The PDK used here is IHP SG13G2 with a modified .lib file: the timing, capacitance and power values were changed, while the .lef, .gds and wire RC files are unchanged. All results below are for the modified .lib, and differ from what the original PDK gives.

### src/rtl/pe_array_pkg.sv
// Shared types and instruction field layout for the PE array sequencer.
// Optional feature macro PE_ALU_MUL_EN (read by pe_alu) turns alu_op 11 into multiply.
package pe_array_pkg;

    typedef enum logic [1:0] {
        ADD     = 2'b00,
        SUB     = 2'b01,
        AND     = 2'b10,
        XOR_MUL = 2'b11
    } alu_op_t;

    typedef enum logic [2:0] {
        ST_IDLE,
        ST_LOAD,
        ST_RUN,
        ST_DONE,
        ST_FAULT
    } seq_state_t;

    // Instruction word, MSB to LSB: op0, op1, use_imm0, use_imm1, alu_op[1:0]
    localparam int unsigned ALU_OP_LSB = 0;
    localparam int unsigned ALU_OP_W   = 2;
    localparam int unsigned IMM1_BIT   = 2;
    localparam int unsigned IMM0_BIT   = 3;
    localparam int unsigned OP1_LSB    = 4;

    function automatic int unsigned op0_lsb(input int unsigned data_w);
        return OP1_LSB + data_w;
    endfunction

    function automatic int unsigned instr_w(input int unsigned data_w);
        return 2 * data_w + 4;
    endfunction

endpackage

### src/rtl/pe_array_sequencer_if.sv
// Instruction-in / result-out handshake bundle of the PE array sequencer.
interface pe_array_sequencer_if #(
    parameter int unsigned NUM_PE = 8,
    parameter int unsigned DATA_W = 4
);
    localparam int unsigned PE_IDX_W = $clog2(NUM_PE);
    localparam int unsigned INSTR_W  = pe_array_pkg::instr_w(DATA_W);

    logic [INSTR_W-1:0]  instr;
    logic                instr_valid;
    logic                instr_last;
    logic                instr_ready;
    logic [DATA_W-1:0]   result;
    logic                result_valid;
    logic                result_ready;
    logic [PE_IDX_W-1:0] result_pe;

    modport master (
        output instr, instr_valid, instr_last, result_ready,
        input  instr_ready, result, result_valid, result_pe
    );

    modport slave (
        input  instr, instr_valid, instr_last, result_ready,
        output instr_ready, result, result_valid, result_pe
    );
endinterface

### src/rtl/pe_array_sequencer_alu.sv
// Combinational PE ALU, results modulo 2^DATA_W.
// With PE_ALU_MUL_EN defined, XOR_MUL multiplies (low DATA_W bits); otherwise it is xor.
module pe_alu
    import pe_array_pkg::*;
#(
    parameter int unsigned DATA_W = 4
) (
    input  logic [DATA_W-1:0] a,
    input  logic [DATA_W-1:0] b,
    input  alu_op_t           op,
    output logic [DATA_W-1:0] y
);
    always_comb begin
        y = '0;
        unique case (op)
            ADD:     y = DATA_W'(a + b);
            SUB:     y = DATA_W'(a - b);
            AND:     y = a & b;
`ifdef PE_ALU_MUL_EN
            XOR_MUL: y = DATA_W'(a * b);
`else
            XOR_MUL: y = a ^ b;
`endif
            default: y = '0;
        endcase
    end
endmodule

### src/rtl/pe_array_sequencer.sv
// Loads a program into NUM_PE slots with feed-forward operand checking, runs it one PE per cycle
// and returns the last slot's result. Optional macro PE_ALU_MUL_EN is honoured inside pe_alu.
module pe_array_sequencer
    import pe_array_pkg::*;
#(
    parameter  int unsigned NUM_PE   = 8,
    parameter  int unsigned DATA_W   = 4,
    localparam int unsigned PE_IDX_W = $clog2(NUM_PE)
) (
    input  logic                clock,
    input  logic                reset,
    input  logic                clear,
    pe_array_sequencer_if.slave bus,
    output logic                busy,
    output logic                fault,
    output logic [PE_IDX_W-1:0] fault_pe
);
    localparam int unsigned INSTR_W = instr_w(DATA_W);
    localparam int unsigned OP0_LSB = op0_lsb(DATA_W);
    localparam int unsigned LAST_PE = NUM_PE - 1;

    if (DATA_W < PE_IDX_W) begin : g_bad_data_w
        $error("pe_array_sequencer: DATA_W must be >= $clog2(NUM_PE)");
    end
    if (NUM_PE < 2 || NUM_PE > 16 || (NUM_PE & (NUM_PE - 1)) != 0) begin : g_bad_num_pe
        $error("pe_array_sequencer: NUM_PE must be a power of two in 2..16");
    end

    seq_state_t          r_state;
    logic [INSTR_W-1:0]  r_slot [NUM_PE];
    logic [DATA_W-1:0]   r_res  [NUM_PE];
    logic [PE_IDX_W-1:0] r_load_cnt;
    logic [PE_IDX_W-1:0] r_exec_cnt;
    logic [PE_IDX_W-1:0] r_last_idx;
    logic [DATA_W-1:0]   r_result;
    logic [PE_IDX_W-1:0] r_result_pe;
    logic                r_result_valid;
    logic                r_instr_ready;
    logic                r_busy;
    logic                r_fault;
    logic [PE_IDX_W-1:0] r_fault_pe;

    logic                w_xfer;
    logic                w_legal;
    logic [PE_IDX_W-1:0] w_in_idx0;
    logic [PE_IDX_W-1:0] w_in_idx1;
    logic [INSTR_W-1:0]  w_exec;
    logic [DATA_W-1:0]   w_a;
    logic [DATA_W-1:0]   w_b;
    alu_op_t             w_op;
    logic [DATA_W-1:0]   w_alu_y;

    // An operand may only read a slot strictly before the one being loaded.
    assign w_xfer    = bus.instr_valid && r_instr_ready;
    assign w_in_idx0 = bus.instr[OP0_LSB +: PE_IDX_W];
    assign w_in_idx1 = bus.instr[OP1_LSB +: PE_IDX_W];
    assign w_legal   = (bus.instr[IMM0_BIT] || (w_in_idx0 < r_load_cnt)) &&
                       (bus.instr[IMM1_BIT] || (w_in_idx1 < r_load_cnt));

    assign w_exec = r_slot[r_exec_cnt];
    assign w_a    = w_exec[IMM0_BIT] ? w_exec[OP0_LSB +: DATA_W]
                                     : r_res[w_exec[OP0_LSB +: PE_IDX_W]];
    assign w_b    = w_exec[IMM1_BIT] ? w_exec[OP1_LSB +: DATA_W]
                                     : r_res[w_exec[OP1_LSB +: PE_IDX_W]];
    assign w_op   = alu_op_t'(w_exec[ALU_OP_LSB +: ALU_OP_W]);

    pe_alu #(.DATA_W(DATA_W)) u_alu (
        .a  (w_a),
        .b  (w_b),
        .op (w_op),
        .y  (w_alu_y)
    );

    always_ff @(posedge clock or posedge reset) begin
        if (reset) begin
            r_state        <= ST_IDLE;
            r_load_cnt     <= '0;
            r_exec_cnt     <= '0;
            r_last_idx     <= '0;
            r_result       <= '0;
            r_result_pe    <= '0;
            r_result_valid <= 1'b0;
            r_instr_ready  <= 1'b1;
            r_busy         <= 1'b0;
            r_fault        <= 1'b0;
            r_fault_pe     <= '0;
            for (int i = 0; i < NUM_PE; i++) begin
                r_slot[i] <= '0;
                r_res[i]  <= '0;
            end
        end else if (clear) begin
            r_state        <= ST_IDLE;
            r_load_cnt     <= '0;
            r_exec_cnt     <= '0;
            r_result_valid <= 1'b0;
            r_instr_ready  <= 1'b1;
            r_busy         <= 1'b0;
            r_fault        <= 1'b0;
            r_fault_pe     <= '0;
        end else begin
            unique case (r_state)
                ST_IDLE, ST_LOAD: begin
                    if (w_xfer) begin
                        r_busy <= 1'b1;
                        if (!w_legal) begin
                            r_state       <= ST_FAULT;
                            r_fault       <= 1'b1;
                            r_fault_pe    <= r_load_cnt;
                            r_instr_ready <= 1'b0;
                        end else begin
                            r_slot[r_load_cnt] <= bus.instr;
                            if (bus.instr_last || r_load_cnt == PE_IDX_W'(LAST_PE)) begin
                                r_state       <= ST_RUN;
                                r_last_idx    <= r_load_cnt;
                                r_exec_cnt    <= '0;
                                r_instr_ready <= 1'b0;
                            end else begin
                                r_state    <= ST_LOAD;
                                r_load_cnt <= r_load_cnt + PE_IDX_W'(1);
                            end
                        end
                    end
                end
                ST_RUN: begin
                    r_res[r_exec_cnt] <= w_alu_y;
                    if (r_exec_cnt == r_last_idx) begin
                        r_state        <= ST_DONE;
                        r_result       <= w_alu_y;
                        r_result_pe    <= r_exec_cnt;
                        r_result_valid <= 1'b1;
                    end else begin
                        r_exec_cnt <= r_exec_cnt + PE_IDX_W'(1);
                    end
                end
                ST_DONE: begin
                    if (bus.result_ready) begin
                        r_state        <= ST_IDLE;
                        r_load_cnt     <= '0;
                        r_result_valid <= 1'b0;
                        r_instr_ready  <= 1'b1;
                        r_busy         <= 1'b0;
                    end
                end
                default: begin
                    // ST_FAULT holds until clear
                    r_state <= ST_FAULT;
                end
            endcase
        end
    end

    assign bus.instr_ready  = r_instr_ready;
    assign bus.result       = r_result;
    assign bus.result_valid = r_result_valid;
    assign bus.result_pe    = r_result_pe;
    assign busy             = r_busy;
    assign fault            = r_fault;
    assign fault_pe         = r_fault_pe;
endmodule

### src/flat_wrapper.sv
// flat-port wrapper written by rule: the top's interface ports become plain ports
module pe_array_sequencer_flat import pe_array_pkg::*;
#(
    parameter  int unsigned NUM_PE   = 8,
    parameter  int unsigned DATA_W   = 4,
    localparam int unsigned PE_IDX_W = $clog2(NUM_PE)
)
  (clock, reset, clear, busy, fault, fault_pe, bus_instr, bus_instr_valid, bus_instr_last, bus_result_ready, bus_instr_ready, bus_result, bus_result_valid, bus_result_pe);
  pe_array_sequencer_if #(.NUM_PE(NUM_PE), .DATA_W(DATA_W)) bus_i ();
  input  logic clock;
  input  logic reset;
  input  logic clear;
  output logic busy;
  output logic fault;
  output logic [PE_IDX_W-1:0] fault_pe;
  input wire logic [$bits(bus_i.instr)-1:0] bus_instr;
  input wire logic [$bits(bus_i.instr_valid)-1:0] bus_instr_valid;
  input wire logic [$bits(bus_i.instr_last)-1:0] bus_instr_last;
  input wire logic [$bits(bus_i.result_ready)-1:0] bus_result_ready;
  output wire logic [$bits(bus_i.instr_ready)-1:0] bus_instr_ready;
  output wire logic [$bits(bus_i.result)-1:0] bus_result;
  output wire logic [$bits(bus_i.result_valid)-1:0] bus_result_valid;
  output wire logic [$bits(bus_i.result_pe)-1:0] bus_result_pe;
  assign bus_i.instr = bus_instr;
  assign bus_i.instr_valid = bus_instr_valid;
  assign bus_i.instr_last = bus_instr_last;
  assign bus_i.result_ready = bus_result_ready;
  assign bus_instr_ready = bus_i.instr_ready;
  assign bus_result = bus_i.result;
  assign bus_result_valid = bus_i.result_valid;
  assign bus_result_pe = bus_i.result_pe;
  pe_array_sequencer #(.NUM_PE(NUM_PE), .DATA_W(DATA_W)) u_core (.clock(clock), .reset(reset), .clear(clear), .bus(bus_i), .busy(busy), .fault(fault), .fault_pe(fault_pe));
endmodule
### config.mk
export PLATFORM = ihp-sg13g2
export DESIGN_NAME = pe_array_sequencer_flat
export DESIGN_NICKNAME = d
export VERILOG_FILES = /design/src/rtl/pe_array_pkg.sv /design/src/rtl/pe_array_sequencer_if.sv /design/src/rtl/pe_array_sequencer_alu.sv /design/src/rtl/pe_array_sequencer.sv /design/src/flat_wrapper.sv
export SDC_FILE = /design/constraint.sdc
export NUM_CORES = 1
export LEC_CHECK = 0
export ABC_AREA = 1
export BUFFER_PORTS_ARGS = -buffer_cell sg13g2_buf_2
export CORE_MARGIN = 17
export CORE_UTILIZATION = 50
export CTS_CLUSTER_SIZE = 5
export DETAILED_ROUTE_END_ITERATION = 7
export GPL_TIMING_DRIVEN = 0
export LIB_FILES = /design/modified/sg13g2_stdcell_typ_1p20V_25C.lib
export PLACE_DENSITY = 0.69
export SYNTH_ARGS = -nofsm -noshare
export SYNTH_HDL_FRONTEND = slang
export SYNTH_SLANG_ARGS = --single-unit
### constraint.sdc
create_clock -name clock -period 4.5 [get_ports clock]
set_clock_uncertainty 0.15 [all_clocks]
set_input_delay 0.225 -clock clock [delete_from_list [all_inputs] [get_ports clock]]
set_output_delay 0.225 -clock clock [all_outputs]
set_load 0.02 [all_outputs]
### ihp-sg13g2_excerpts/config.mk
# Excerpt of ihp-sg13g2/config.mk
# The design's config.mk overrides what is set with ?=.
export DONT_USE_CELLS += \
sg13g2_lgcp_1 \
sg13g2_sighold \
sg13g2_slgcp_1 \
sg13g2_dfrbp_2
export IO_PLACER_V ?= Metal2
export IO_PLACER_H ?= Metal3
export CORE_MARGIN ?= 17.5
export PLACE_DENSITY ?= 0.65
export MIN_ROUTING_LAYER    ?= Metal2
export MAX_ROUTING_LAYER    ?= Metal5
### ihp-sg13g2_excerpts/tech.lef
# Excerpt of ihp-sg13g2/lef/sg13g2_tech.lef
LAYER Metal2
  TYPE ROUTING ;
  DIRECTION VERTICAL ;
  PITCH 0.48 ;
  WIDTH 0.20 ;
END Metal2
LAYER Metal3
  TYPE ROUTING ;
  DIRECTION HORIZONTAL ;
  PITCH 0.42 ;
  WIDTH 0.20 ;
END Metal3
LAYER Metal4
  TYPE ROUTING ;
  DIRECTION VERTICAL ;
  PITCH 0.48 ;
  WIDTH 0.20 ;
END Metal4
LAYER Metal5
  TYPE ROUTING ;
  DIRECTION HORIZONTAL ;
  PITCH 0.42 ;
  WIDTH 0.20 ;
END Metal5
# Excerpt of ihp-sg13g2/lef/sg13g2_stdcell.lef
SITE CoreSite
  CLASS CORE ;
  SIZE 0.48 BY 3.78 ;
END CoreSite
### ihp-sg13g2_excerpts/setRC.tcl
# Excerpt of ihp-sg13g2/setRC.tcl
# Resistance in kohm and capacitance in pF, per um of wire. Final timing uses extracted values instead.
set_layer_rc -layer Metal2 -resistance 2.53519E-03 -capacitance 1.69121E-04
set_layer_rc -layer Metal3 -resistance 1.54329E-03 -capacitance 1.82832E-04
set_layer_rc -layer Metal4 -resistance 6.31424E-04 -capacitance 1.66454E-04
set_layer_rc -layer Metal5 -resistance 6.84051E-04 -capacitance 8.57431E-05
set_wire_rc -signal -resistance 2.07259E-03 -capacitance 1.73072E-04
set_wire_rc -clock -resistance 2.48603E-03 -capacitance 1.44812E-04
### ihp-sg13g2_excerpts/modified/cells.lib
/* modified .lib (not the original values) */
/* Excerpt of the modified library that the flow read. Cells: for some kinds of gate, the type with
   the most total area after synthesis of run 1. It also covers part of the worst setup path after
   synthesis of run 1. Delay tables are given for some arcs of that path, cut to the rows and
   columns near its slews and loads. Further tables are examples, with their first few index points
   only. Everything else is left out. */
/* /design/modified/sg13g2_stdcell_typ_1p20V_25C.lib (modified) */
library (sg13g2_stdcell_typ_1p20V_25C) {
  delay_model : table_lookup;
  capacitive_load_unit (1,pf);
  leakage_power_unit : "1pW";
  time_unit : "1ns";
  voltage_unit : "1V";
  input_threshold_pct_fall : 50;
  input_threshold_pct_rise : 50;
  nom_voltage : 1.2;
  output_threshold_pct_fall : 50;
  output_threshold_pct_rise : 50;
  slew_lower_threshold_pct_fall : 20;
  slew_lower_threshold_pct_rise : 20;
  slew_upper_threshold_pct_fall : 80;
  slew_upper_threshold_pct_rise : 80;
  power_lut_template (POWER_7x7ds1) {
    variable_1 : input_transition_time;
    variable_2 : total_output_net_capacitance;
  }
  lu_table_template (TIMING_DELAY_7x7ds1) {
    variable_1 : input_net_transition;
    variable_2 : total_output_net_capacitance;
  }
  power_lut_template (passive_POWER_7x1ds1) {
    variable_1 : input_transition_time;
  }
  cell (sg13g2_a21oi_1) {
    area : 9.072;
    cell_leakage_power : 108.753;
    pin (Y) {
      direction : "output";
      function : "!((A1*A2)+B1)";
      timing () {
        related_pin : "A2";
        timing_sense : negative_unate;
        timing_type : combinational;
        cell_fall (TIMING_DELAY_7x7ds1) {
          index_1 ("0.0186, 0.0966, 0.174");
          index_2 ("0.001, 0.0234");
          values ( \
            "0.048099, 0.152067", \
            "0.0797777, 0.193141", \
            "0.100601, 0.228715" \
          );
        }
      }
    }
    pin (A1) {
      direction : "input";
      capacitance : 0.00274267;
      rise_capacitance : 0.00271719;
      fall_capacitance : 0.00276815;
    }
    pin (A2) {
      direction : "input";
      capacitance : 0.00277504;
      rise_capacitance : 0.0028172;
      fall_capacitance : 0.00273288;
    }
    pin (B1) {
      direction : "input";
      capacitance : 0.00261924;
      rise_capacitance : 0.00268341;
      fall_capacitance : 0.00255509;
    }
  }
  cell (sg13g2_and3_1) {
    area : 12.7008;
    cell_leakage_power : 249.325;
    pin (X) {
      direction : "output";
      function : "(A*B*C)";
      timing () {
        related_pin : "A";
        timing_sense : positive_unate;
        timing_type : combinational;
        cell_rise (TIMING_DELAY_7x7ds1) {
          index_1 ("0.0186, 0.0966");
          index_2 ("0.001, 0.0234");
          values ( \
            "0.0737183, 0.135717", \
            "0.099794, 0.162211" \
          );
        }
      }
    }
    pin (A) {
      direction : "input";
      capacitance : 0.00243429;
      rise_capacitance : 0.00242746;
      fall_capacitance : 0.00244112;
    }
    pin (B) {
      direction : "input";
      capacitance : 0.00241383;
      rise_capacitance : 0.00245427;
      fall_capacitance : 0.0023734;
    }
    pin (C) {
      direction : "input";
      capacitance : 0.00242158;
      rise_capacitance : 0.00247355;
      fall_capacitance : 0.00236962;
    }
  }
  cell (sg13g2_buf_8) {
    area : 23.5872;
    cell_leakage_power : 1129.08;
    pin (X) {
      direction : "output";
      function : "A";
      timing () {
        related_pin : "A";
        timing_sense : positive_unate;
        timing_type : combinational;
        cell_fall (TIMING_DELAY_7x7ds1) {
          index_1 ("0.0186, 0.0966");
          index_2 ("0.001, 0.1872, 0.312");
          values ( \
            "0.0712361, 0.1453, 0.185661", \
            "0.113224, 0.188655, 0.229084" \
          );
        }
      }
    }
    pin (A) {
      direction : "input";
      capacitance : 0.0099363;
      rise_capacitance : 0.0101023;
      fall_capacitance : 0.00977036;
    }
  }
  cell (sg13g2_dfrbpq_1) {
    area : 48.9888;
    cell_leakage_power : 541.147;
    pin (Q) {
      direction : "output";
      function : "IQ";
      timing () {
        related_pin : "CLK";
        timing_sense : non_unate;
        timing_type : rising_edge;
        cell_rise (TIMING_DELAY_7x7ds1) {
          index_1 ("0.0186, 0.0966");
          index_2 ("0.001, 0.0234");
          values ( \
            "0.181322, 0.257005", \
            "0.224904, 0.301254" \
          );
        }
      }
    }
    pin (CLK) {
      direction : "input";
      capacitance : 0.00274198;
      rise_capacitance : 0.00293966;
      fall_capacitance : 0.00251136;
      internal_power () {
        rise_power (passive_POWER_7x1ds1) {
          index_1 ("0.0186, 0.0966, 0.174");
          values ( \
            "0.0108259, 0.0104473, 0.0104732" \
          );
        }
      }
    }
    pin (D) {
      direction : "input";
      capacitance : 0.00140542;
      rise_capacitance : 0.00139543;
      fall_capacitance : 0.00141542;
    }
    pin (RESET_B) {
      direction : "input";
      capacitance : 0.00503579;
      rise_capacitance : 0.00504562;
      fall_capacitance : 0.0050276;
    }
    ff (IQ,IQN) {
      clear : "RESET_B'";
      clocked_on : "CLK";
      next_state : "D";
    }
  }
  cell (sg13g2_inv_1) {
    area : 5.4432;
    cell_leakage_power : 117.186;
    pin (Y) {
      direction : "output";
      function : "!(A)";
    }
    pin (A) {
      direction : "input";
      capacitance : 0.00249468;
      rise_capacitance : 0.0025397;
      fall_capacitance : 0.00244967;
    }
  }
  cell (sg13g2_inv_8) {
    area : 18.144;
    pin (Y) {
      direction : "output";
      function : "!(A)";
      timing () {
        related_pin : "A";
        timing_sense : negative_unate;
        timing_type : combinational;
        cell_rise (TIMING_DELAY_7x7ds1) {
          index_1 ("0.0186, 0.0966");
          index_2 ("0.001, 0.1872");
          values ( \
            "0.0166583, 0.0863205", \
            "0.0306506, 0.129555" \
          );
        }
      }
    }
    pin (A) {
      direction : "input";
      capacitance : 0.0195321;
      rise_capacitance : 0.0198813;
      fall_capacitance : 0.0191829;
    }
  }
  cell (sg13g2_mux2_1) {
    area : 18.144;
    cell_leakage_power : 302.997;
    pin (X) {
      direction : "output";
      function : "(!S*A0)+(S*A1)";
      timing () {
        related_pin : "A0";
        timing_sense : positive_unate;
        timing_type : combinational;
        cell_rise (TIMING_DELAY_7x7ds1) {
          index_1 ("0.0186, 0.0966");
          index_2 ("0.001, 0.0234");
          values ( \
            "0.0832059, 0.157582", \
            "0.120608, 0.195335" \
          );
        }
      }
    }
    pin (A0) {
      direction : "input";
      capacitance : 0.00344788;
      rise_capacitance : 0.00350053;
      fall_capacitance : 0.00339522;
    }
    pin (A1) {
      direction : "input";
      capacitance : 0.00357692;
      rise_capacitance : 0.00362936;
      fall_capacitance : 0.00352448;
    }
    pin (S) {
      direction : "input";
      capacitance : 0.00626238;
      rise_capacitance : 0.00631977;
      fall_capacitance : 0.006205;
    }
  }
  cell (sg13g2_nand2_1) {
    area : 7.2576;
    cell_leakage_power : 87.7452;
    pin (Y) {
      direction : "output";
      function : "!(A*B)";
      internal_power () {
        related_pin : "B";
        rise_power (POWER_7x7ds1) {
          index_1 ("0.0186, 0.0966, 0.174");
          index_2 ("0.001, 0.0234, 0.039");
          values ( \
            "0.00195651, 0.00210449, 0.00207974", \
            "0.0018035, 0.00196796, 0.00197317", \
            "0.00192019, 0.0019061, 0.00194332" \
          );
        }
      }
    }
    pin (A) {
      direction : "input";
      capacitance : 0.00294365;
      rise_capacitance : 0.00298619;
      fall_capacitance : 0.0029011;
    }
    pin (B) {
      direction : "input";
      capacitance : 0.00303768;
      rise_capacitance : 0.00315795;
      fall_capacitance : 0.0029174;
    }
  }
  cell (sg13g2_nand3_1) {
    area : 9.072;
    pin (Y) {
      direction : "output";
      function : "!(A*B*C)";
      timing () {
        related_pin : "B";
        timing_sense : negative_unate;
        timing_type : combinational;
        cell_rise (TIMING_DELAY_7x7ds1) {
          index_1 ("0.0186, 0.0966");
          index_2 ("0.001, 0.0234, 0.039");
          values ( \
            "0.0227436, 0.0716834, 0.105045", \
            "0.0439262, 0.105046, 0.139308" \
          );
        }
      }
    }
    pin (A) {
      direction : "input";
      capacitance : 0.00293737;
      rise_capacitance : 0.00297405;
      fall_capacitance : 0.00290068;
    }
    pin (B) {
      direction : "input";
      capacitance : 0.00306968;
      rise_capacitance : 0.00317721;
      fall_capacitance : 0.00296215;
    }
    pin (C) {
      direction : "input";
      capacitance : 0.00303875;
      rise_capacitance : 0.00316226;
      fall_capacitance : 0.00291525;
    }
  }
  cell (sg13g2_nor2_1) {
    area : 7.2576;
    cell_leakage_power : 97.8497;
    pin (Y) {
      direction : "output";
      function : "!(A+B)";
    }
    pin (A) {
      direction : "input";
      capacitance : 0.00261498;
      rise_capacitance : 0.00259047;
      fall_capacitance : 0.00263949;
    }
    pin (B) {
      direction : "input";
      capacitance : 0.00251039;
      rise_capacitance : 0.00257378;
      fall_capacitance : 0.00244699;
    }
  }
  cell (sg13g2_nor3_2) {
    area : 16.3296;
    pin (Y) {
      direction : "output";
      function : "!(A+B+C)";
      timing () {
        related_pin : "B";
        timing_sense : negative_unate;
        timing_type : combinational;
        cell_rise (TIMING_DELAY_7x7ds1) {
          index_1 ("0.0966, 0.174");
          index_2 ("0.001, 0.0468");
          values ( \
            "0.0678251, 0.226851", \
            "0.0788918, 0.246753" \
          );
        }
      }
    }
    pin (A) {
      direction : "input";
      capacitance : 0.00495333;
      rise_capacitance : 0.00489676;
      fall_capacitance : 0.0050099;
    }
    pin (B) {
      direction : "input";
      capacitance : 0.00494655;
      rise_capacitance : 0.00494513;
      fall_capacitance : 0.00494796;
    }
    pin (C) {
      direction : "input";
      capacitance : 0.00479179;
      rise_capacitance : 0.00493911;
      fall_capacitance : 0.00464446;
    }
  }
  cell (sg13g2_o21ai_1) {
    area : 9.072;
    cell_leakage_power : 140.57;
    pin (Y) {
      direction : "output";
      function : "!((A1+A2)*B1)";
      timing () {
        related_pin : "A2";
        timing_sense : negative_unate;
        timing_type : combinational;
        cell_rise (TIMING_DELAY_7x7ds1) {
          index_1 ("0.0186, 0.0966, 0.174");
          index_2 ("0.001, 0.0234, 0.039");
          values ( \
            "0.0719351, 0.266128, 0.398195", \
            "0.108114, 0.30995, 0.442451", \
            "0.133507, 0.352758, 0.485797" \
          );
        }
      }
      internal_power () {
        related_pin : "B1";
        rise_power (POWER_7x7ds1) {
          index_1 ("0.0186, 0.0966");
          index_2 ("0.001, 0.0234, 0.039");
          values ( \
            "0.00181245, 0.00236207, 0.00235391", \
            "0.00164831, 0.00210947, 0.00215118" \
          );
        }
      }
    }
    pin (A1) {
      direction : "input";
      capacitance : 0.00289953;
      rise_capacitance : 0.00297919;
      fall_capacitance : 0.00281987;
    }
    pin (A2) {
      direction : "input";
      capacitance : 0.00287292;
      rise_capacitance : 0.00303368;
      fall_capacitance : 0.00271215;
    }
    pin (B1) {
      direction : "input";
      capacitance : 0.00276028;
      rise_capacitance : 0.00283767;
      fall_capacitance : 0.00268289;
    }
  }
  cell (sg13g2_xnor2_1) {
    area : 14.5152;
    cell_leakage_power : 243.459;
    pin (Y) {
      direction : "output";
      function : "!(A^B)";
      timing () {
        related_pin : "A";
        timing_sense : non_unate;
        timing_type : combinational;
        cell_rise (TIMING_DELAY_7x7ds1) {
          index_1 ("0.0186, 0.0966");
          index_2 ("0.001, 0.0234, 0.039");
          values ( \
            "0.0359014, 0.123034, 0.182389", \
            "0.0540789, 0.144265, 0.20386" \
          );
        }
      }
    }
    pin (A) {
      direction : "input";
      capacitance : 0.00539692;
      rise_capacitance : 0.00542878;
      fall_capacitance : 0.00536506;
    }
    pin (B) {
      direction : "input";
      capacitance : 0.00488478;
      rise_capacitance : 0.00490523;
      fall_capacitance : 0.00486433;
    }
  }
}
# results with the modified .lib
# Use of the excerpt's cells after synthesis of run 1
# synth_cells_by_type
lib_cell	n	total_area_um2
dfrbpq_1	154	7544.3
nand2_1	244	1770.9
o21ai_1	116	1052.4
nor2_1	123	892.7
a21oi_1	65	589.7
inv_1	92	500.8
nand3_1	41	372.0
buf_8	13	306.6
nor3_2	18	293.9
xnor2_1	8	116.1
inv_8	2	36.3
mux2_1	1	18.1
and3_1	1	12.7
other types (22)	170	2022.7
total	1048	15529.1

# Worst setup path after synthesis of run 1, arc by arc
# Ideal clock, no wire load.
# synth_launch
path_type	flip-flop to flip-flop
launch_clk_at_ns	0.0000
# synth_path_arcs
lib_cell	pins	edge_in_out	in_slew_ns	load_cap_pF	arc_delay_ns
dfrbpq_1	CLK to Q	rise to rise	0.0000	0.0201	0.2354
buf_16	A to X	rise to rise	0.1050	0.0724	0.1250
inv_8	A to Y	rise to fall	0.0400	0.0414	0.0348
buf_8	A to X	fall to fall	0.0260	0.0277	0.0858
nor2_1	B to Y	fall to rise	0.0296	0.0026	0.0365
nor3_1	C to Y	rise to fall	0.0320	0.0026	0.0242
nor2_1	A to Y	fall to rise	0.0200	0.0061	0.0548
nand2_2	B to Y	rise to fall	0.0519	0.0098	0.0492
buf_8	A to X	fall to fall	0.0358	0.0314	0.0926
buf_8	A to X	fall to fall	0.0314	0.0453	0.0958
inv_8	A to Y	fall to rise	0.0370	0.0271	0.0307
nand2_1	A to Y	rise to fall	0.0251	0.0030	0.0311
nand3_1	B to Y	fall to rise	0.0257	0.0028	0.0287
a21oi_1	A2 to Y	rise to fall	0.0251	0.0022	0.0564
nand2b_2	A_N to Y	fall to fall	0.0387	0.0139	0.0951
o21ai_1	A2 to Y	fall to rise	0.0436	0.0052	0.1207
a21oi_2	A1 to Y	rise to fall	0.1126	0.0445	0.1953
nor3_2	B to Y	fall to rise	0.1675	0.0053	0.0935
a21oi_2	B1 to Y	rise to fall	0.0651	0.0014	0.0355
# synth_path_end
arrival_time_ns	1.5211
t_required_ns	4.2053
slack_ns	2.6842

# results with the modified .lib
==> impl_metrics.toml, run 1 <==
[cells_and_area]
nets = 1239
fin_cells = 1225
syn2layout_area_growth_pct = 17.1
diodes = 0
register_area_sq_mm = 0.00754
fillers = 1673
fin_area_sq_mm = 0.0182
drive_above_1_share_pct = 17.2
multi_input_area_sq_mm = 0.00655

[hold_path]
holdCritPathClass = "reg -> reg"
min_to = "u_core.r_slot[86]$_DFFE_PP0P_"
min_from = "u_core.r_slot[86]$_DFFE_PP0P_"
hold_depth = 1

[yosys]
avgSynthCellArea_sq_um = 14.8
ys_ff_latch = 154
synth_ff_type = "dfrbpq_1"
netlist.area_leader.share_pct = 48.6
synth.distinct_cells = 35
synthTopCellsByCount = "nand2_1, dfrbpq_1, nor2_1"
ys_seq_area_share_pct = 48.6
yosysTopAreaCell = "dfrbpq_1"
syn_inst = 1048
netlist_area_sq_mm = 0.0155
syn-num-nets = 1066
synth_area_leaders = "dfrbpq_1, nand2_1, o21ai_1, nor2_1, a21oi_1"
synth_most_common_cell = "nand2_1"
yosysWarnings = 1

[clock_tree]
numCtsBuffers = 49
post_cts_resized = 0
htreeDepth = 5
cts_buffer_depth = 3
cts_tree = "built"
clkLatencyLatePin_ns = 0.46
root_buffer = "buf_8"
post-cts-setup-buffers = 0
clk_pin_slew_ns = 0.03
cts_num_sinks = 154

[status]
outcome = "finished with violations"
violations = "fanout limit"

[routing]
final_antenna_net_count = 0
wl_per_cell_microns = 29.4
drc = 0
drt_iter0_drc = 488
vias_per_cell = 6.28
wl_metal2_microns = 18200
dr_total_vias = 7697
routed_wl_microns = 36000
wl_metal4_microns = 1690
wl_metal3_microns = 16000
drt_pre_antenna_iters = 5

[sta]
hold_viol_final = 0
totalNegativeSetupSlack_ns = 0
slew_headroom_pct = 82.8
max_freq_mhz = 305
drv_fanout = 1
tightest_slew_ns = 0.430
worst_slack_ns = 1.22
setup_viol = 0
fin_crit_sh_pct = 72.9
fin_crit_ns = 3.28
rsz0062_at_grt = "no"
slew_viol_final = 0

[flow_run]
cap_violations = 0

[power]
total_power_mw = 6.58
seq_power_share_pct = 39.9
intPower_mw = 4.13
combPwrFrac_pct = 41.8
switchingPower_mw = 2.45
swShare_pct = 37.2
p_leak_nw = 1070
p_per_area_mw_per_mm2 = 362
clkPwrFrac_pct = 18.3
ir_worst_vdd_uv = 14500

[critical_path]
reg2reg_from = "u_core.r_exec_cnt[0]$_DFFE_PP0P_"
cp.required_ns = 4.65
cp-start-kind = "flop"
critPathArrivalTime_ns = 3.43
rrSetupSlack_ns = 1.22
cp-end-kind = "flop"
r2r_cells = 22
regToRegEndpoint = "u_core.bus.result[2]$_DFFE_PP0P_"
crit_fanout = 8
crit_type = "reg -> reg"

[die]
core-area_sq_mm = 0.0305
initial_utilization_pct = 50.8
taps = 0
ioPinCount = 32
die_width_microns = 210
dieArea_sq_mm = 0.0442
die_h_microns = 210
rows = 46

[grt]
antenna_found_initial = 0
grt_overflow = 0
grt_max_degree = 17
grt_pass1_wl_microns = 54500
grt_usage_pct = 10.9
grt_pass1_vias = 7585

[place]
placed_area_sq_mm = 0.0163
placed_cells = 1153
place.gp.congestion = 0.461
port_buffers = 30
place_ws_ns = 1.22
hpwlAfterDp_microns = 26600
==> cells in the final DEF, fill, tap and decap left out, drive strengths merged, types with 23 or more instances in the layout <==
cell,count
inv,101
nor2,142
nand2,260
a21oi,75
nand3,41
o21ai,116
buf,205
nand2b,23
nor3,40
dfrbpq,154
==> kinds of logic after synthesis <==
group	count (synthesis)	synth area share, %
AO/OA/AOI/OAI	204	12.5
XOR/XNOR	10	0.935
buffers and inverters	146	9.27
flip-flops	154	48.6
multiplexers	1	0.117
AND/OR/NAND/NOR	533	28.6
==> routing by layer <==
layer / global-route usage (%) / up-vias / share of wire, %
Metal3: 17.2 / 221 / 45
Metal2: 27.7 / 3611 / 51
Metal4: 0.100 / 4 / 4.7
Metal5: 0 / - / 0.17
Metal1: - / 3861 / -
==> stage by stage <==
| step | utilization [%] | hold slack (ns) |
|---|---|---|
| 2_1_floorplan | - | 0.128 |
| 3_3_place_gp | 51.7 | 0.139 |
| 3_5_place_dp | 53.5 | 0.142 |
| 4_1_cts | 59.5 | 0.151 |
| 5_1_grt | 59.5 | 0.172 |
| 6_report | 59.5 | 0.151 |
==> state kept, by name, indices dropped and copies added, names as in the netlist <==
register,count
u_core.r_slot,96
u_core.r_res,32
u_core.bus.result,4
u_core.bus.result_pe,3
u_core.fault_pe,3
u_core.r_exec_cnt,3
u_core.r_last_idx,3
u_core.r_load_cnt,3
u_core.r_state,3
u_core.bus.instr_ready,1
u_core.bus.result_valid,1
u_core.busy,1
u_core.fault,1
==> worst max path at each step <==
stage | start | to | slack [ns] | cells past startpoint
2_1_floorplan | reset | u_core.bus.instr_ready$_DFFE_PP1P_ | 1.16 | 1
3_3_place_gp | reset | u_core.r_res[15]$_DFFE_PP0P_ | 0.02 | 2
3_5_place_dp | u_core.r_exec_cnt[0]$_DFFE_PP0P_ | u_core.bus.result[3]$_DFFE_PP0P_ | 1.22 | 23
4_1_cts | u_core.r_exec_cnt[0]$_DFFE_PP0P_ | u_core.r_res[26]$_DFFE_PP0P_ | 1.22 | 22
5_1_grt | u_core.r_exec_cnt[0]$_DFFE_PP0P_ | u_core.bus.result[2]$_DFFE_PP0P_ | 1.03 | 22
6_report | u_core.r_exec_cnt[0]$_DFFE_PP0P_ | u_core.bus.result[2]$_DFFE_PP0P_ | 1.22 | 22
==> worst max-delay path: stages, from the launching register on <==
cell and delay, ns:
dfrbpq_1 0.25, buf_16 0.13, buf_16 0.08, buf_1 0.27
buf_16 0.18, buf_1 0.26, buf_16 0.17, buf_1 0.23
a21oi_1 0.15, nor4_2 0.26, nand2_2 0.09, nor2b_1 0.07
xnor2_1 0.07, xnor2_1 0.08, nand2_2 0.03, nand2_2 0.04
nand2_2 0.04, nand2_1 0.04, nor2_2 0.05, buf_8 0.09
buf_1 0.26, nor3_2 0.06, a21oi_2 0.07
==> power groups by stage <==
stage | logic [mW] | registers (mW) | clock network, mW
2_1_floorplan | 1.93 | 2.64 | 0
3_3_place_gp | 2.53 | 2.66 | 0
3_5_place_dp | 2.71 | 2.64 | 0
4_1_cts | 2.74 | 2.63 | 1.21
5_1_grt | 3.03 | 2.66 | 1.27
6_report | 2.75 | 2.63 | 1.20
==> timing repair <==
action,4_1_cts,5_1_grt
setup endpoints to repair,0,0
hold buffers,17,0
hold endpoints to repair,90,0
==> area by class of cell <==
class,instances,share of cell area (%)
sequential,154,41.5
timing repair buffer,122,6.02
clock buffer,55,8.57
multi-input combinational,748,36.0
inverter,101,3.29
buffer,45,4.62
Note: power is estimated with default switching activity, not from simulation.
==> run 2: changes to the inputs <==
==> constraint.sdc (replaced) <==
create_clock -name clock -period 3.15 [get_ports clock]
set_clock_uncertainty 0.15 [all_clocks]
set_input_delay 0.1575 -clock clock [delete_from_list [all_inputs] [get_ports clock]]
set_output_delay 0.1575 -clock clock [all_outputs]
set_load 0.02 [all_outputs]
# results with the modified .lib
==> impl_metrics.toml, run 2 (synthesis gave the netlist of run 1 again) <==
[critical_path]
cp-start-kind = "flop"
crit_type = "reg -> reg"
cp-end-kind = "flop"
crit_fanout = 8
cp.required_ns = 3.31
critPathArrivalTime_ns = 3.12

[place]
port_buffers = 30
place_ws_ns = -0.141
placed_cells = 1151
hpwlAfterDp_microns = 26900
place.gp.congestion = 0.464

[sta]
max_freq_mhz = 339
slew_viol_final = 0
drv_fanout = 1
slew_headroom_pct = 84.8
fin_crit_sh_pct = 93.8
setup_viol = 0
tightest_slew_ns = 0.381
fin_crit_ns = 2.95
rsz0062_at_grt = "no"
worst_slack_ns = 0.197
hold_viol_final = 0

[hold_path]
holdCritPathClass = "in -> async"

[routing]
wl_metal3_microns = 16300
dr_total_vias = 7747
drt_iter0_drc = 588
final_antenna_net_count = 0
drt_pre_antenna_iters = 4
wl_per_cell_microns = 29.6
highest_layer = "Metal5"
wl_metal4_microns = 2120
wl_metal2_microns = 17800
vias_per_cell = 6.33
routed_wl_microns = 36200
drc = 0

[power]
p_leak_nw = 1080
p_per_area_mw_per_mm2 = 521
ir_worst_vdd_uv = 9460

[clock_tree]
clkLatencyLatePin_ns = 0.46
cts_num_sinks = 154
numCtsBuffers = 49
root_buffer = "buf_8"
post-cts-setup-buffers = 0
cts_tree = "built"
cts_buffer_depth = 3
htreeDepth = 5
clk_pin_slew_ns = 0.03

[flow_run]
cap_violations = 0

[cells_and_area]
nets = 1237
largest_register_ffs = 96
fillers = 1616
top_register = "u_core.r_slot"
diodes = 0
drive_above_1_share_pct = 18.2
syn2layout_area_growth_pct = 17.1
fin_cells = 1223
mostFrequentLayoutCell = "nand2_1"
mostFrequentLayoutCells = "nand2_1, dfrbpq_1, nor2_1, o21ai_1, inv_1"

[die]
die_h_microns = 210
initial_utilization_pct = 50.8
rows = 46
ioPinCount = 32
die_width_microns = 210
taps = 0
dieArea_sq_mm = 0.0442
core-area_sq_mm = 0.0305

[grt]
grt_usage_pct = 11.1
grt_pass1_vias = 7599
antenna_found_initial = 0
grt_max_degree = 17
grt_overflow = 0
grt_pass1_wl_microns = 55200

[status]
outcome = "finished with violations"
violations = "fanout limit"
==> run 2: area by class of cell <==
type,instances,area (sq um),share of cell area [%]
buffer,45,840,4.62
inverter,101,601,3.30
timing repair buffer,120,1100,6.04
clock buffer,55,1560,8.57
multi-input combinational,748,6550,36.0
sequential,154,7540,41.5
==> run 2: power by group <==
group          internal, mW  switching [mW]
Sequential             3.53           0.229
Clock                 0.991           0.735
Combinational          1.40            2.58
Total                  5.92            3.54
==> run 2: critical path, cell delays in order (launching register included) <==
cell	delay [ns]
dfrbpq_1	0.25
buf_16	0.13
buf_16	0.08
buf_2	0.18
buf_16	0.14
buf_2	0.18
buf_16	0.13
buf_1	0.24
a21oi_1	0.15
nor4_2	0.25
nand2_2	0.09
nor2b_1	0.07
xnor2_1	0.07
xnor2_1	0.08
nand2_2	0.05
nand2_2	0.03
nand2_2	0.05
nand3_1	0.03
nand2_1	0.04
nor2b_2	0.05
buf_8	0.09
buf_2	0.18
nor3_2	0.05
nor2b_2	0.04
==> run 2: metrics by stage <==
| stage | TNS, ns | area [sq um] | utilization (%) | hold slack [ns] | power [mW] |
|---|---|---|---|---|---|
| detailed placement | -2.17 | 16300 | 53.5 | 0.146 | 7.66 |
| CTS | 0 | 18200 | 59.5 | 0.131 | 9.43 |
| finish | 0 | 18200 | 59.5 | 0.124 | 9.47 |
| global route | 0 | 18200 | 59.5 | 0.145 | 10.0 |
| global placement | 0 | 15800 | 51.7 | 0.138 | 7.39 |
| floorplan | 0 | 15500 | - | 0.114 | 6.52 |
==> run 2: per-layer routing <==
metal,vias to the layer above,track usage (%)
Metal1,3852,-
Metal2,3623,28.1
Metal3,270,17.5
Metal4,2,0
Metal5,-,0
==> run 2: final timing paths <==
| kind | startpoint | to | slack, ns | depth (start not counted) |
|---|---|---|---|---|
| setup / recovery | u_core.r_exec_cnt[0]$_DFFE_PP0P_ | u_core.bus.result[3]$_DFFE_PP0P_ | 0.20 | 23 |
| hold / removal | reset | u_core.r_res[3]$_DFFE_PP0P_ | 0.12 | 3 |
| setup reg to reg | u_core.r_exec_cnt[0]$_DFFE_PP0P_ | u_core.bus.result[3]$_DFFE_PP0P_ | 0.20 | 23 |
| hold reg to reg | u_core.r_slot[86]$_DFFE_PP0P_ | u_core.r_slot[86]$_DFFE_PP0P_ | 0.15 | 1 |
| max in group asynchronous | reset | u_core.r_res[1]$_DFFE_PP0P_ | 1.73 | 6 |
| min in group clock | u_core.r_slot[86]$_DFFE_PP0P_ | u_core.r_slot[86]$_DFFE_PP0P_ | 0.15 | 1 |
==> run 2: timing repair <==
item	4_1_cts	5_1_grt
hold buffers	17	0
endpoints found under the hold margin	98	0
resized for setup	3	7
setup endpoints to repair	24	24
==> run 3: changes to the inputs <==
--- a/config.mk
+++ b/config.mk
@@ -7,10 +7,12 @@
 export LEC_CHECK = 0
 export ABC_AREA = 1
 export BUFFER_PORTS_ARGS = -buffer_cell sg13g2_buf_2
+export CORE_ASPECT_RATIO = 0.9
 export CORE_MARGIN = 17
 export CORE_UTILIZATION = 50
 export CTS_CLUSTER_SIZE = 5
 export DETAILED_ROUTE_END_ITERATION = 7
+export GPL_ROUTABILITY_DRIVEN = 1
 export GPL_TIMING_DRIVEN = 0
 export LIB_FILES = /design/modified/sg13g2_stdcell_typ_1p20V_25C.lib
 export PLACE_DENSITY = 0.69
# results with the modified .lib
==> impl_metrics.toml, run 3 (synthesis gave the netlist of run 1 again) <==
[cells_and_area]
top_register = "u_core.r_slot"
mostFrequentLayoutCells = "nand2_1, dfrbpq_1, nor2_1, o21ai_1, inv_1"
syn2layout_area_growth_pct = 17.1
register_area_sq_mm = 0.00754
diodes = 0
nets = 1238
fin_util_pct = 60.4
fillers = 1624
mostFrequentLayoutCell = "nand2_1"
multi_input_area_sq_mm = 0.00655
largest_register_ffs = 96
drive_above_1_share_pct = 17.9

[sta]
max_freq_mhz = 341
rsz0062_at_grt = "no"
totalNegativeSetupSlack_ns = 0
fin_crit_ns = 2.93
fin_hold_ws_ns = 0.0253
tightest_slew_ns = 0.350
setup_viol = 0
fin_crit_sh_pct = 93.1
slew_headroom_pct = 86.1
drv_fanout = 1
hold_viol_final = 0
slew_viol_final = 0
worst_slack_ns = 0.218

[critical_path]
cp.required_ns = 3.32
slowest_stage = "dfrbpq_1"
regToRegEndpoint = "u_core.r_res[27]$_DFFE_PP0P_"
r2r_cells = 26
critPathArrivalTime_ns = 3.10
reg2reg_from = "u_core.r_exec_cnt[0]$_DFFE_PP0P_"
crit_family = "buffers and inverters"
worstSetupPathDepth = 26
rrSetupSlack_ns = 0.22
crit_fanout = 8
cp-end-kind = "flop"
slowest_delay_ns = 0.26
cp_num_buf_inv = 11
cp-start-kind = "flop"
crit_type = "reg -> reg"

[grt]
grt_max_degree = 17
grt_pass1_wl_microns = 55300
grt_overflow = 0
grt_usage_pct = 11.1
grt_pass1_vias = 7864
antenna_found_initial = 0

[routing]
routed_wl_microns = 35800
vias_per_cell = 6.34
drt_iter0_drc = 492
drt_pre_antenna_iters = 4
dr_total_vias = 7763
wl_per_cell_microns = 29.2
final_antenna_net_count = 0
drc = 0

[place]
hpwlAfterDp_microns = 26900
place.gp.congestion = 0.455
place_ws_ns = 0.0343
port_buffers = 30

[clock_tree]
clk_pin_slew_ns = 0.03
cts_buffer_depth = 3
numCtsBuffers = 49
htreeDepth = 5
root_buffer = "buf_8"
cts_tree = "built"
cts_num_sinks = 154
clkLatencyLatePin_ns = 0.45
post-cts-setup-buffers = 0

[die]
dieArea_sq_mm = 0.0442
rows = 43
ioPinCount = 32
initial_utilization_pct = 51.6
die_h_microns = 201
die_width_microns = 220
taps = 0
core-area_sq_mm = 0.0301

[status]
violations = "fanout limit"
outcome = "finished with violations"

[power]
p_leak_nw = 1040
p_per_area_mw_per_mm2 = 520
ir_worst_vdd_uv = 12900

[flow_run]
cap_violations = 0

[hold_path]
holdCritPathClass = "in -> async"
==> run 3: cell types whose count changed in the layout (fill, tap and decap cells not counted) <==
cell,previous run,this run
buf_1,67,71
buf_2,62,59
==> run 3: area by class of cell <==
type | count | area share, %
buffer | 45 | 4.62
clock buffer | 55 | 8.57
inverter | 101 | 3.30
multi-input combinational | 748 | 36.0
sequential | 154 | 41.5
timing repair buffer | 121 | 6.04
==> run 3: through the flow <==
step	cell area, sq um	std cells	power [mW]
after CTS	18200	1224	9.41
after floorplan	15500	1048	6.52
after detailed placement	16300	1152	7.66
after global routing	18200	1224	10.0
after global placement	15800	1078	7.37
final	18200	1224	9.45
==> run 3: routing by layer <==
metal	track usage, %	wire length, microns
Metal2	26.7	17500
Metal5	0	48
Metal3	18.4	16500
Metal4	0.203	1770
==> run 3: tightest hold or removal path: stages <==
cell	delay, ns
buf_2	0.07
inv_2	0.04
buf_1	0.18
==> run 3: worst max-delay path by stage <==
stage	startpoint	to	slack (ns)
final	u_core.r_exec_cnt[0]$_DFFE_PP0P_	u_core.r_res[27]$_DFFE_PP0P_	0.22
after CTS	u_core.r_exec_cnt[0]$_DFFE_PP0P_	u_core.bus.result[2]$_DFFE_PP0P_	0.06
after floorplan	reset	u_core.bus.instr_ready$_DFFE_PP1P_	1.21
after detailed placement	u_core.r_exec_cnt[0]$_DFFE_PP0P_	u_core.r_res[15]$_DFFE_PP0P_	0.03
after global placement	reset	u_core.r_state[2]$_DFFE_PP0P_	0.51
after global routing	u_core.r_exec_cnt[0]$_DFFE_PP0P_	u_core.r_res[21]$_DFFE_PP0P_	0.05
==> run 3: report_power, final <==
part | switching (mW) | internal [mW]
Clock | 0.726 | 0.991
Combinational | 2.58 | 1.40
Sequential | 0.229 | 3.53
Total | 3.53 | 5.92
==> run 3: repair_timing <==
item                                    in CTS  in global routing
endpoints found under the setup margin       4                 24
pin swaps                                    0                  0
gates cloned                                 0                  0
gates resized for setup                      1                  6
endpoints found under the hold margin       99                  0
hold buffers                                17                  0
